===== config.mk =====
export PLATFORM = asap7
export DESIGN_NAME = ram_access_unit
export DESIGN_NICKNAME = d
export VERILOG_FILES = /design/src/rtl/ram_access_unit_pkg.sv /design/src/rtl/ram_access_unit_load_extend.sv /design/src/rtl/ram_access_unit.sv
export SDC_FILE = /design/constraint.sdc
export NUM_CORES = 1
export LEC_CHECK = 0
export BUFFER_PORTS_ARGS = -buffer_cell BUFx2_ASAP7_75t_R
export CAP_MARGIN = 40
export CORE_ASPECT_RATIO = 0.75
export CORE_MARGIN = 1
export CORE_UTILIZATION = 45
export CORNER = TC
export DETAILED_ROUTE_END_ITERATION = 6
export GPL_TIMING_DRIVEN = 0
export PLACE_DENSITY = 0.68
export SLEW_MARGIN = 20
export SYNTH_ARGS = -nofsm -noshare
export SYNTH_HDL_FRONTEND = slang
export SYNTH_SLANG_ARGS = --single-unit

===== constraint.sdc =====
# times in ps, capacitances in fF
create_clock -name clk -period 820 [get_ports clk]
set_input_delay 0 -clock clk [delete_from_list [all_inputs] [get_ports clk]]
set_output_delay 0 -clock clk [all_outputs]
set_load 2 [all_outputs]

===== src/rtl/ram_access_unit_pkg.sv =====
// Shared definitions for ram_access_unit: size encodings, byte-lane masks and FSM states.
package ram_access_unit_pkg;

    localparam logic [1:0] SZ_B = 2'd0;
    localparam logic [1:0] SZ_H = 2'd1;
    localparam logic [1:0] SZ_W = 2'd2;

    typedef enum logic [1:0] {
        StIdle,
        StBeat1,
        StFinish
    } state_e;

    // Right-justified byte-lane mask for an access size; encoding 3 behaves as a word.
    function automatic logic [3:0] size_mask(input logic [1:0] size);
        logic [3:0] mask;
        case (size)
            SZ_B:    mask = 4'b0001;
            SZ_H:    mask = 4'b0011;
            default: mask = 4'b1111;
        endcase
        return mask;
    endfunction

    // Lanes of the first (upper=0) or second (upper=1) word touched by a mask placed at offset k.
    function automatic logic [3:0] lane_mask(input logic [3:0] mask, input logic [1:0] k,
                                             input logic upper);
        logic [7:0] wide;
        wide = {4'b0000, mask} << k;
        return upper ? wide[7:4] : wide[3:0];
    endfunction

endpackage


===== src/rtl/ram_access_unit_load_extend.sv =====
// Extracts the low 1/2/4 bytes of a load word and sign- or zero-extends them to 32 bits.
module ram_access_unit_load_extend
    import ram_access_unit_pkg::*;
(
    input  logic [31:0] raw,
    input  logic [1:0]  size,
    input  logic        sign_ext,
    output logic [31:0] data
);

    always_comb begin
        data = raw;
        case (size)
            SZ_B:    data = {{24{sign_ext & raw[7]}}, raw[7:0]};
            SZ_H:    data = {{16{sign_ext & raw[15]}}, raw[15:0]};
            default: data = raw;
        endcase
    end

endmodule


===== src/rtl/ram_access_unit.sv =====
// Byte/half/word load-store initiator for one byte-enabled RAM port; accesses the RAM
// cannot do in one beat are split into two word-aligned beats.
module ram_access_unit
    import ram_access_unit_pkg::*;
#(
    parameter int unsigned SCALE = 10
) (
    input  logic             clk,
    input  logic             rst,
    input  logic             req_valid,
    output logic             req_ready,
    input  logic             req_store,
    input  logic [1:0]       req_size,
    input  logic             req_signed,
    input  logic [SCALE-1:0] req_addr,
    input  logic [31:0]      req_wdata,
    output logic             resp_valid,
    output logic [31:0]      resp_rdata,
    output logic             ram_oe,
    output logic [SCALE-1:0] ram_addr,
    output logic [31:0]      ram_wdata,
    output logic [3:0]       ram_we,
    input  logic [31:0]      ram_rdata
);

    state_e           state_q, state_d;
    logic             store_q, sign_q, split_q;
    logic [1:0]       size_q, k_q;
    logic [31:0]      wdata_q, hold_q;
    logic [SCALE-1:0] next_addr_q;
    logic             resp_valid_q;
    logic [31:0]      resp_rdata_q;

    logic [1:0]       req_k;
    logic [3:0]       req_mask;
    logic             req_split;
    logic             accept;
    logic [SCALE-3:0] next_word;
    logic [4:0]       lo_shift;
    logic [5:0]       hi_shift;
    logic [31:0]      raw;
    logic [31:0]      ext;

    assign req_k     = req_addr[1:0];
    assign req_mask  = size_mask(req_size);
    assign req_split = (req_mask == 4'b1111 && req_k != 2'd0) ||
                       (req_mask == 4'b0011 && req_k == 2'd3);
    assign accept    = req_valid && req_ready;
    // Word index wraps naturally at the top of the RAM.
    assign next_word = req_addr[SCALE-1:2] + {{(SCALE-3){1'b0}}, 1'b1};

    assign lo_shift = {k_q, 3'b000};
    assign hi_shift = 6'd32 - {1'b0, lo_shift};
    assign raw      = split_q ? ((hold_q >> lo_shift) | (ram_rdata << hi_shift)) : ram_rdata;

    ram_access_unit_load_extend u_load_extend (
        .raw      (raw),
        .size     (size_q),
        .sign_ext (sign_q),
        .data     (ext)
    );

    always_comb begin
        state_d   = state_q;
        req_ready = 1'b0;
        ram_oe    = 1'b0;
        ram_addr  = '0;
        ram_we    = 4'b0000;
        ram_wdata = '0;
        case (state_q)
            StIdle: begin
                req_ready = !rst;
                if (req_valid && !rst) begin
                    ram_oe = 1'b1;
                    if (req_split) begin
                        state_d   = StBeat1;
                        ram_addr  = {req_addr[SCALE-1:2], 2'b00};
                        ram_we    = req_store ? lane_mask(req_mask, req_k, 1'b0) : 4'b0000;
                        ram_wdata = req_wdata << {req_k, 3'b000};
                    end else begin
                        // The RAM applies the in-word offset itself for single beats.
                        state_d   = StFinish;
                        ram_addr  = req_addr;
                        ram_we    = req_store ? req_mask : 4'b0000;
                        ram_wdata = req_wdata;
                    end
                end
            end
            StBeat1: begin
                ram_oe    = 1'b1;
                ram_addr  = next_addr_q;
                ram_we    = store_q ? lane_mask(size_mask(size_q), k_q, 1'b1) : 4'b0000;
                ram_wdata = wdata_q >> hi_shift;
                state_d   = StFinish;
            end
            StFinish: state_d = StIdle;
            default:  state_d = StIdle;
        endcase
    end

    always_ff @(posedge clk or posedge rst) begin
        if (rst) begin
            state_q      <= StIdle;
            store_q      <= 1'b0;
            sign_q       <= 1'b0;
            split_q      <= 1'b0;
            size_q       <= 2'd0;
            k_q          <= 2'd0;
            wdata_q      <= '0;
            next_addr_q  <= '0;
            hold_q       <= '0;
            resp_valid_q <= 1'b0;
            resp_rdata_q <= '0;
        end else begin
            state_q      <= state_d;
            resp_valid_q <= (state_q == StFinish);
            if (accept) begin
                store_q     <= req_store;
                sign_q      <= req_signed;
                split_q     <= req_split;
                size_q      <= req_size;
                k_q         <= req_k;
                wdata_q     <= req_wdata;
                next_addr_q <= {next_word, 2'b00};
            end
            // Beat0 read data arrives while beat1 is on the port.
            if (state_q == StBeat1) begin
                hold_q <= ram_rdata;
            end
            if (state_q == StFinish) begin
                resp_rdata_q <= store_q ? 32'd0 : ext;
            end
        end
    end

    assign resp_valid = resp_valid_q;
    assign resp_rdata = resp_rdata_q;

endmodule


[Yosys cells after proc, flatten, opt, wreduce, memory -nomap -nowiden]
Cells that the tools add are included.
Storage, ports and cells
  register bits: 114
  bits of input ports: 81
  output and inout bits: 81
  word-level logic and storage cells: 64
Operators by class
  multiplexer cells: 24
  equal/unequal tests: 8
  bitwise gates (word level): 3
  add/subtract/negate cells: 2
  shifts and indexed selects: 6
  reduce and logical (&&, ||, !) cells: 10
Operators with widths (number)
  32-bit 2-to-1 mux: 4
  32-bit case mux with 2 select lines: 2
  32-bit OR: 1
  32-bit by 5-bit << shifter with 32-bit output: 1
  32-bit by 6-bit << shifter with 32-bit output: 1
  32-bit by 5-bit >> shifter with 32-bit output: 1
  32-bit by 6-bit >> shifter with 32-bit output: 1
  4-bit 2-to-1 mux: 6
  4-bit case mux with 2 select lines: 3
  10-bit case mux with 2 select lines: 1
  10-bit 2-to-1 mux: 1
  8-bit by 1-bit adder with 8-bit output, second input constant: 1
  4-bit by 2-bit << shifter with 8-bit output: 1
  2-bit by 1-bit == test with 1-bit output, second input constant: 3
  2-bit zero test: 3
  2-bit 2-to-1 mux: 3
  6-bit by 5-bit subtractor with 6-bit output, first input constant: 1
  2-bit == test, second input constant: 2
  4-bit by 2-bit == test with 1-bit output, second input constant: 1
  4-bit == test, second input constant: 1
  1-bit logical AND: 4
  2-bit case mux with 2 select lines: 1
  4-bit by 2-bit << shifter with 4-bit output: 1
  1-bit AND: 2
  other kinds (6): 7

[Depth between registers and ports, before layout]
Gate-level depths: netlist (run 1).
  depth in word-level cells: 8
  depth in mapped cells: 7
  mapped depth without buffers: 5

[Modules after synthesis]
A second synthesis (run 1) with hierarchy kept.
Second synthesis, totals
  cells, all modules: 900
  area, all modules: 115.269 sq um
Modules (own cells, without submodules)
  ram_access_unit: seq. area each 40.182 sq um, instances 1, cells each 857, area an instance 110.662 sq um
  ram_access_unit_load_extend: seq. area each 0.000 sq um, instances 1, cells each 43, area an instance 4.607 sq um

[Worst setup path after synthesis (run 1)]
No wires, ideal clock.
  kind: input to register
  from: input rst
  to: register k_q[0]
  path buffers: 2
  library setup time: 18.8 ps
  arrival time: 343.3 ps
  path slack: 457.9 ps
  stages on the path: 6
  required time: 801.2 ps
  path through: INVx2 > AND3x1 > AND2x2 > BUFx3 > BUFx2 > OA21x2
On the way
  longest elaborated chain between the ends: 3
Ends and longest elaborated chain
  start: declaration: line ram_access_unit.sv:9  | input logic rst,
  1-bit zero test (no line)
  1-bit 2-to-1 mux: line ram_access_unit.sv:70  | case (state_q)
  1-bit logical AND: line ram_access_unit.sv:48  | assign accept = req_valid && req_ready;
  end signal: assignment: line ram_access_unit.sv:122  | k_q <= req_k;
  end: declaration: line ram_access_unit.sv:28  | logic [1:0] size_q, k_q;
Every way passes these cells.
A chain may end at the register's enable or synchronous reset.

[Worst setup path after layout (run 1)]
  from: register k_q[1]
  to: output ram_wdata[8]
On the way
  longest elaborated chain between the ends: 3
Ends and longest elaborated chain
  6-bit by 5-bit subtractor with 6-bit output: line ram_access_unit.sv:53  | assign hi_shift = 6'd32 - {1'b0, lo_shift};
  32-bit by 6-bit >> shifter with 32-bit output: line ram_access_unit.sv:93  | ram_wdata = wdata_q >> hi_shift;
  32-bit case mux with 2 select lines: line ram_access_unit.sv:70
  end: declaration: line ram_access_unit.sv:21  | output logic [31:0] ram_wdata,
Every way passes these cells.

==> results of run 1 <==
## synthesized netlist by cell type, types with 16 or more instances
cell type,instances,area [sq um]
AO21x1,52,4.55
OA211x2,84,9.80
AND3x1,37,3.24
OR2x2,24,2.10
INVx1,132,5.77
DFFASRHQNx1,106,40.2
BUFx2,54,3.94
NAND2x1,84,7.35
OA21x2,113,11.5
OR3x1,31,2.71
AND2x2,32,2.80
NOR2x1,22,1.92
AO32x1,25,2.92
AO221x1,16,2.33
## metal layers
layer	global-route usage	part of all wire	wire length [um]
M4	0.0447	0.17	612
M7	0	0	0
M6	0	0	0
M5	0.0321	0.037	134
M2	0.357	0.38	1350
M3	0.236	0.42	1500
## worst min-delay path by stage
stage	from	to	slack, ps	cells past startpoint
3_3_place_gp	req_wdata[15]	wdata_q[15]$_DFFE_PP0P_	31	2
3_5_place_dp	rst	wdata_q[25]$_DFFE_PP0P_	23	2
4_1_cts	ram_rdata[30]	hold_q[30]$_DFFE_PP0P_	0.1	5
2_1_floorplan	ram_rdata[16]	hold_q[16]$_DFFE_PP0P_	11	1
5_1_grt	ram_rdata[1]	resp_rdata[1]$_DFFE_PP0P_	0.08	4
6_report	ram_rdata[3]	resp_rdata[3]$_DFFE_PP0P_	3	4
## power by group through the flow
stage	registers [mW]	logic (mW)	clock network, mW
after floorplan	0.224	0.243	0
after global placement	0.228	0.311	0
after detailed placement	0.227	0.314	0
after CTS	0.223	0.338	0.0903
after global routing	0.226	0.356	0.0946
final	0.223	0.343	0.0896
## flip-flops by register name (all words and copies together), names as in the netlist
name / flops
resp_rdata: 32
split_q: 1
wdata_q: 24
hold_q: 32
size_q: 2
k_q: 2
sign_q: 1
store_q: 1
state_q: 2
next_addr_q: 8
resp_valid: 1
## cells by family (layout without fill, tap and decap cells)
logic type / after synthesis / count (layout)
compound gates: 320 / 320
simple gates: 250 / 250
buf+inv: 207 / 589
flops: 106 / 106
xor+xnor: 4 / 4
other cells: 1 / 106
## metrics by stage
stage	hold WS (ps)	cell area [sq um]
2_1_floorplan	10.7	115
3_3_place_gp	30.6	130
3_5_place_dp	23.5	131
4_1_cts	0.110	147
5_1_grt	0.0831	148
6_report	2.71	148
## what timing repair did
action                    CTS  global route
hold endpoints to repair  158            13
setup buffers               0             0
hold buffers              191            12
## worst register-to-register path, stage delays in order, from the launching register on
cell and delay [ps]:
DFFASRHQNx1 88, INVx2 36, AO21x1 34, AOI221x1 38, AO32x2 65, BUFx4f 32, AO21x1 28
## cell type report
class	instances	share of cell area
Timing Repair Buffer	366	0.185
Clock inverter	6	0.00711
Inverter	136	0.0410
Sequential cell	106	0.272
Tap cell	98	0.0194
Clock buffer	10	0.00761
Multi-Input combinational cell	574	0.398
Buffer	71	0.0387
Tie cell	106	0.0314
==> reports/results.ini, run 1 <==
[setup_path]
r2r-start=k_q[0]$_DFFE_PP0P_
arrival_ps=391
critPathBufInv=5
crit_cells=7
criticalPathCategory=flip-flop to output pin
crit_path_end_kind=output pin
cp_common_cell=BUFx2
critical_path.max_fanout=10
r2r_cells=6
cpLargestDelayFamily=buffers and inverters
critPathCapture=ram_wdata[8]
worstSetupStartpoint=k_q[1]$_DFFE_PP0P_
crit_slowest_cell=DFFASRHQNx1
crit_path_start_kind=flip-flop
max_stage_delay_ps=65
crit_chain=BUFx6f -> INVx2 -> BUFx2 -> BUFx2 -> AND3x1 -> AO221x1 -> BUFx2
rrSetupSlack_ps=495
timing.rr.end=resp_rdata[23]$_DFFE_PP0P_
required_ps=820

[placed_design]
gp_congestion=0.623
pre_cts_ws_ps=484
hpwlAfterDp_mm=2.64
io_buffers=161
dp.cells=1254

[drt]
wl_mm=3.60
wl_per_cell_um=2.44
drt_iter0_markers=291
antenna_left=0
drc=0
dr_total_vias=11100
firstDrtPassIters=4
viasPerCell=7.55

[cts]
clockBufferDepth=2
clock_latency_ps=71
cts_buffers=9
clk_pin_slew_ps=37
cts_resized=0
cts_sinks=106
root_buffer=BUFx4
htreeDepth=3
cts_tree=built

[timing]
rsz0062_at_grt=no
setup_viol_count_final=0
fmax_ghz=2.55
setup_tns_ps=0
skew_ps=5.64
worst_pin_slew_ps=151
fin_crit_sh=0.477
slew_viol_final=0
hold_viol=0
max_slew_margin=0.528
finalCriticalPeriod_ps=391
setup_ws_ps=429

[grt]
grt_first_pass_wirelength_mm=5.35
grt_pass1_vias=9707
global_route.usage.total=0.136
grt-ovfl-total=0
grt_max_degree=52

[layout]
postLayoutCoreUtil=0.618
drive_gt1_frac=0.532
antennaDiodeCount=0
finish.cell_count_without_fillers=1473
final_common_cell=BUFx2
nNetsFinal=1451
seq_area_sq_um=40.2
multi_input_area_sq_um=58.7
final_cell_mix=BUFx2, INVx1, OA21x2, DFFASRHQNx1, TIEHIx1
fill_cells=1449
area_delta_synth_final_pct=33.4

[job]
max-cap-violations=0

[yosys]
yosys.area_share.simple=0.204
ys_types=37
synthesis.instances=888
syn_avg_cell_area_sq_um=0.125
synthAdderAreaFrac=0
syn_area_sq_um=111
ys.flop_type=DFFASRHQNx1
synth-seq-cells=106
ys.warnings.count=1
synth_comb_area_leader=compound AO/OA/AOI/OAI gates
synth_xor_area_frac=0.00580
ys_seq_area_frac=0.363
synth_compound_area_frac=0.321
synth-async-reset-ratio=1.00

[pwr]
comb_power_share=0.523
intPower_mw=0.403
power.density_mw_per_mm2=4440
p_leak_nw=114
peakVddDrop_uv=1450
seqPwrFrac=0.341
p_sw_frac=0.385
power.switching_mw=0.253
p_total_mw=0.656
p_clk_frac=0.137

[die]
ios=162
die-area_sq_um=313
fp.dieH_um=15.6
coreArea_sq_um=239
initial_core_util=0.464
std_cell_rows=49
die_w_um=20.1

[min_path]
hold_path.class=primary input to flip-flop

[run_status]
status=completed

No activity file was read; power rests on OpenSTA's default activity.
==> run 2, diff against run 1 <==
==> constraint.sdc (replaced) <==
# times in ps, capacitances in fF
create_clock -name clk -period 400 [get_ports clk]
set_input_delay 0 -clock clk [delete_from_list [all_inputs] [get_ports clk]]
set_output_delay 0 -clock clk [all_outputs]
set_load 2 [all_outputs]
==> run 2 against run 1 <==
Against the previous run: first-iteration DRC count grew 19%; combinational power grew 100%; final cell count is essentially flat; total power grew 110%; hold slack lost 0.92 ps; worst setup slack lost 410 ps; clock-buffer cell count is the same; die area is the same; clock skew shrank 0.18 ps.
==> reports/results.ini, run 2 (synthesis results as in run 1) <==
[run_status]
status=completed

[setup_path]
crit_path_end_kind=output pin
critical_path.max_fanout=10
timing.rr.end=resp_rdata[31]$_DFFE_PP0P_
critPathCapture=ram_wdata[4]
r2r_cells=7
rrSetupSlack_ps=61
r2r-start=k_q[0]$_DFFE_PP0P_
criticalPathCategory=flip-flop to output pin
crit_path_start_kind=flip-flop
required_ps=400
arrival_ps=384
worstSetupStartpoint=k_q[0]$_DFFE_PP0P_

[die]
fp.dieH_um=15.6
initial_core_util=0.464
std_cell_rows=49
coreArea_sq_um=239
die-area_sq_um=313
die_w_um=20.1
ios=162

[timing]
hold_viol=0
max_slew_margin=0.537
fin_crit_sh=0.959
finalCriticalPeriod_ps=384
slew_viol_final=0
setup_ws_ps=16.3
skew_ps=5.46
rsz0062_at_grt=no
setup_viol_count_final=0
fmax_ghz=2.61
worst_pin_slew_ps=148

[placed_design]
io_buffers=161
hpwlAfterDp_mm=2.64
pre_cts_ws_ps=64.1
gp_congestion=0.623
place_area_sq_um=131

[pwr]
p_clk_frac=0.137
power.switching_mw=0.518
peakVddDrop_uv=2980
power.density_mw_per_mm2=9110
p_leak_nw=114
seqPwrFrac=0.340
intPower_mw=0.827
comb_power_share=0.523
p_sw_frac=0.385

[grt]
grt-busiest-layer=M2
use_m3=0.236
m4_usage=0.0447
grt.m2_usage=0.357
grt_max_degree=52
global_route.usage.total=0.136
grt_first_pass_wirelength_mm=5.35
grt_pass1_vias=9707
grt-ovfl-total=0

[cts]
cts_buffers=9
root_buffer=BUFx4
clk_pin_slew_ps=36
clock_latency_ps=69
clockBufferDepth=2
cts_tree=built
htreeDepth=3
cts_sinks=106

[layout]
postLayoutCoreUtil=0.619
area_delta_synth_final_pct=33.5
antennaDiodeCount=0
final_cell_area_sq_um=148
fill_cells=1446
drive_gt1_frac=0.533
final_cell_mix=BUFx2, INVx1, OA21x2, DFFASRHQNx1, TIEHIx1
nNetsFinal=1452
final_common_cell=BUFx2

[drt]
viasPerCell=7.51
wl_per_cell_um=2.43
drc=0
dr_total_vias=11100
drt_iter0_markers=345
wl_mm=3.59
antenna_left=0
firstDrtPassIters=4

[job]
max-cap-violations=0

[min_path]
hold_path.class=primary input to flip-flop

[run 2: layout make-up]
cell class	count	area, sq um	share of cell area
buffer	71	5.73	0.0388
clock buffer	10	1.12	0.00760
clock inverter	6	1.05	0.00711
inverter	136	6.05	0.0410
multi-input combinational	574	58.7	0.397
sequential	106	40.2	0.272
tap	98	2.86	0.0193
tie	106	4.64	0.0314
timing repair buffer	367	27.4	0.185
[run 2: per-layer routing]
layer | vias up | routed length [um]
M1 | 3950 | -
M2 | 5832 | 1340
M3 | 1122 | 1490
M4 | 167 | 616
M5 | 4 | 135
M6 | 0 | 4
M7 | - | 0
[run 2: per-stage QoR]
step                instances  setup TNS [ps]  hold WS, ps  total power [mW]
finish                   1474               0         1.79              1.35
detailed placement       1254               0         23.5              1.11
global placement         1252           -5013         30.6              1.10
floorplan                 993               0         10.7             0.957
CTS                      1461               0        0.110              1.33
global route             1474               0       0.0831              1.39
[run 2: timing repair]
| action | CTS | global route |
|---|---|---|
| setup endpoints to repair | 0 | 7 |
| endpoints found under the hold margin | 158 | 13 |
| hold buffers | 191 | 12 |
| gates resized for setup | 0 | 2 |
| setup buffers | 0 | 1 |
[run 2: worst max-delay path, stage by stage (launching register included)]
cell and delay, ps:
DFFASRHQNx1 86, BUFx3 42, BUFx3 38, BUFx3 37, OA211x2 38, OA21x2 25
AO21x1 22, BUFx2 22
[run 2: worst min path at each step]
| stage | start | endpoint | slack [ps] | depth (start not counted) |
|---|---|---|---|---|
| after floorplan | ram_rdata[16] | hold_q[16]$_DFFE_PP0P_ | 11 | 1 |
| after global placement | req_wdata[15] | wdata_q[15]$_DFFE_PP0P_ | 31 | 2 |
| after detailed placement | rst | wdata_q[25]$_DFFE_PP0P_ | 23 | 2 |
| after CTS | ram_rdata[30] | hold_q[30]$_DFFE_PP0P_ | 0.1 | 5 |
| after global routing | ram_rdata[1] | resp_rdata[1]$_DFFE_PP0P_ | 0.08 | 4 |
| final | ram_rdata[6] | resp_rdata[6]$_DFFE_PP0P_ | 2 | 4 |
[run 2: power groups by stage]
stage	Combinational [mW]	Clock (mW)	Sequential, mW
CTS	0.692	0.185	0.457
floorplan	0.498	0	0.459
detailed placement	0.644	0	0.466
global placement	0.638	0	0.466
finish	0.703	0.184	0.458
global route	0.731	0.194	0.462
==> run 3, diff against run 2 <==
--- a/config.mk
+++ b/config.mk
@@ -5,15 +5,15 @@
 export SDC_FILE = /design/constraint.sdc
 export NUM_CORES = 1
 export LEC_CHECK = 0
-export BUFFER_PORTS_ARGS = -buffer_cell BUFx2_ASAP7_75t_R
+export ABC_AREA = 1
 export CAP_MARGIN = 40
 export CORE_ASPECT_RATIO = 0.75
 export CORE_MARGIN = 1
 export CORE_UTILIZATION = 45
 export CORNER = TC
 export DETAILED_ROUTE_END_ITERATION = 6
+export DONT_BUFFER_PORTS = 1
 export GPL_TIMING_DRIVEN = 0
-export PLACE_DENSITY = 0.68
 export SLEW_MARGIN = 20
 export SYNTH_ARGS = -nofsm -noshare
 export SYNTH_HDL_FRONTEND = slang
==> run 3 against run 2 <==
Against the previous run: hold slack improved by 1.5 ps; global-route usage about the same; largest power group unchanged; critical path type unchanged; die area increased by 4.4%.
==> reports/results.ini, run 3 <==
[run_status]
status=completed

[drt]
firstDrtPassIters=3
wl_per_cell_um=2.59
drt_iter0_markers=169
antenna_left=0
dr_total_vias=11100
viasPerCell=7.57
drc=0
wl_mm=3.80

[grt]
grt-ovfl-total=0
grt_pass1_vias=9122
grt_max_degree=44
grt_first_pass_wirelength_mm=5.39
global_route.usage.total=0.136

[layout]
postLayoutCoreUtil=0.589
final_cell_mix=BUFx2, AO21x1, DFFASRHQNx1, TIEHIx1, INVx1
final_common_cell=BUFx2
nNetsFinal=1441
drive_gt1_frac=0.392
area_delta_synth_final_pct=29.2
finish.cell_count_without_fillers=1467
fill_cells=1498
antennaDiodeCount=0

[placed_design]
gp_congestion=0.599
hpwlAfterDp_mm=2.68
dp.cells=1132
io_buffers=0

[cts]
htreeDepth=3
cts_buffers=9
clockBufferDepth=2
postCtsSetupRepairBufs=0
cts_sinks=106
clock_latency_ps=72
root_buffer=BUFx4
cts_tree=built
clk_pin_slew_ps=33
cts_resized=0

[setup_path]
criticalPathCategory=flip-flop to output pin
crit_path_start_kind=flip-flop
r2r-start=k_q[0]$_DFFE_PP0P_
arrival_ps=374
rrSetupSlack_ps=65
critPathCapture=ram_we[1]
timing.rr.end=resp_rdata[24]$_DFFE_PP0P_
r2r_cells=10
crit_path_end_kind=output pin
critical_path.max_fanout=10
required_ps=400
worstSetupStartpoint=k_q[1]$_DFFE_PP0P_

[timing]
hold_viol=0
worst_pin_slew_ps=210
rsz0062_at_grt=no
fin_crit_sh=0.934
max_slew_margin=0.343
slew_viol_final=0
skew_ps=6.56
setup_viol_count_final=0
hold_ws_ps=3.25
fmax_ghz=2.68
finalCriticalPeriod_ps=374

[yosys]
ys_top_cells_by_count=AO21x1, DFFASRHQNx1, INVx1, NOR2x1, OA21x2
ys_seq_area_frac=0.346
synth-async-reset-ratio=1.00
synth_top_area_cell=DFFASRHQNx1
ys_top_cells_by_area=DFFASRHQNx1, AO21x1, NOR2x1, OAI21x1, OA21x2
synth-seq-cells=106
synthesis.instances=922
ys.warnings.count=1
synth.most_common_cell=AO21x1
syn_avg_cell_area_sq_um=0.126
ys.flop_type=DFFASRHQNx1
ys_types=36
netlist.area_leader.share=0.346
syn_area_sq_um=116

[die]
die_w_um=20.6
fp.dieH_um=15.9
std_cell_rows=51
initial_core_util=0.456
ios=162
coreArea_sq_um=255
die-area_sq_um=327

[pwr]
p_total_mw=1.31
peakVddDrop_uv=3030
p_leak_nw=112
power.density_mw_per_mm2=8720

[min_path]
hold_path.class=primary input to async pin

[job]
max-cap-violations=0

## run 3: kinds of logic after synthesis
kind of cell	count (synthesis)	share of synthesized area
other cells	1	0.000376
simple gates	217	0.168
flops	106	0.346
buf+inv	191	0.107
compound gates	405	0.376
xor+xnor	2	0.00276
## run 3: repair_timing
| action | CTS | global route |
|---|---|---|
| hold endpoints to repair | 208 | 68 |
| hold buffers | 231 | 88 |
| setup endpoints to repair | 0 | 0 |
## run 3: final cells by class
class                   instances  area [sq um]  share of cell area
multi-input cells             624          63.5               0.423
inverters                     112          5.23              0.0349
plain buffers                  79          7.28              0.0484
clock inverters                 6         0.787             0.00524
tie cells                     106          4.64              0.0309
flip-flops and latches        106          40.2               0.268
clock buffers                  10          1.12             0.00748
well taps                     102          2.97              0.0198
repair buffers                322          24.5               0.163
## run 3: critical path: stages (launching register included)
cell and delay [ps]:
DFFASRHQNx1 64, BUFx10 29, BUFx2 43, BUFx2 55
NOR2x1 53, AO32x1 54
## run 3: routing by layer
metal | wire length (um) | GRT usage | up-vias | share of wire
M7 | 0 | 0 | - | 0
M6 | 2 | 0 | 0 | 0.00053
M5 | 103 | 0.0281 | 4 | 0.027
M4 | 641 | 0.0548 | 120 | 0.17
M3 | 1560 | 0.228 | 1064 | 0.41
M2 | 1490 | 0.360 | 6005 | 0.39
M1 | - | - | 3919 | -
## run 3: worst min path at each step
stage | end | cells after the start
detailed placement | resp_rdata[2]$_DFFE_PP0P_ | 2
global placement | hold_q[5]$_DFFE_PP0P_ | 1
global route | hold_q[4]$_DFFE_PP0P_ | 5
CTS | hold_q[31]$_DFFE_PP0P_ | 3
finish | hold_q[12]$_DFFE_PP0P_ | 6
floorplan | resp_rdata[3]$_DFFE_PP0P_ | 2
## run 3: metrics by stage
step	worst slack [ps]	cell area, sq um	TNS (ps)
final	26.3	150	0
after global routing	10.8	150	0
after CTS	28.0	144	0
after detailed placement	95.4	125	0
after global placement	-49.0	124	-1649
after floorplan	43.1	121	0
## run 3: where the power goes
group          switching (mW)  leakage [nW]  internal (mW)  total (mW)
clock                   0.119          2.09         0.0605       0.180
sequential             0.0657          17.9          0.381       0.446
combinational           0.369          92.2          0.314       0.684
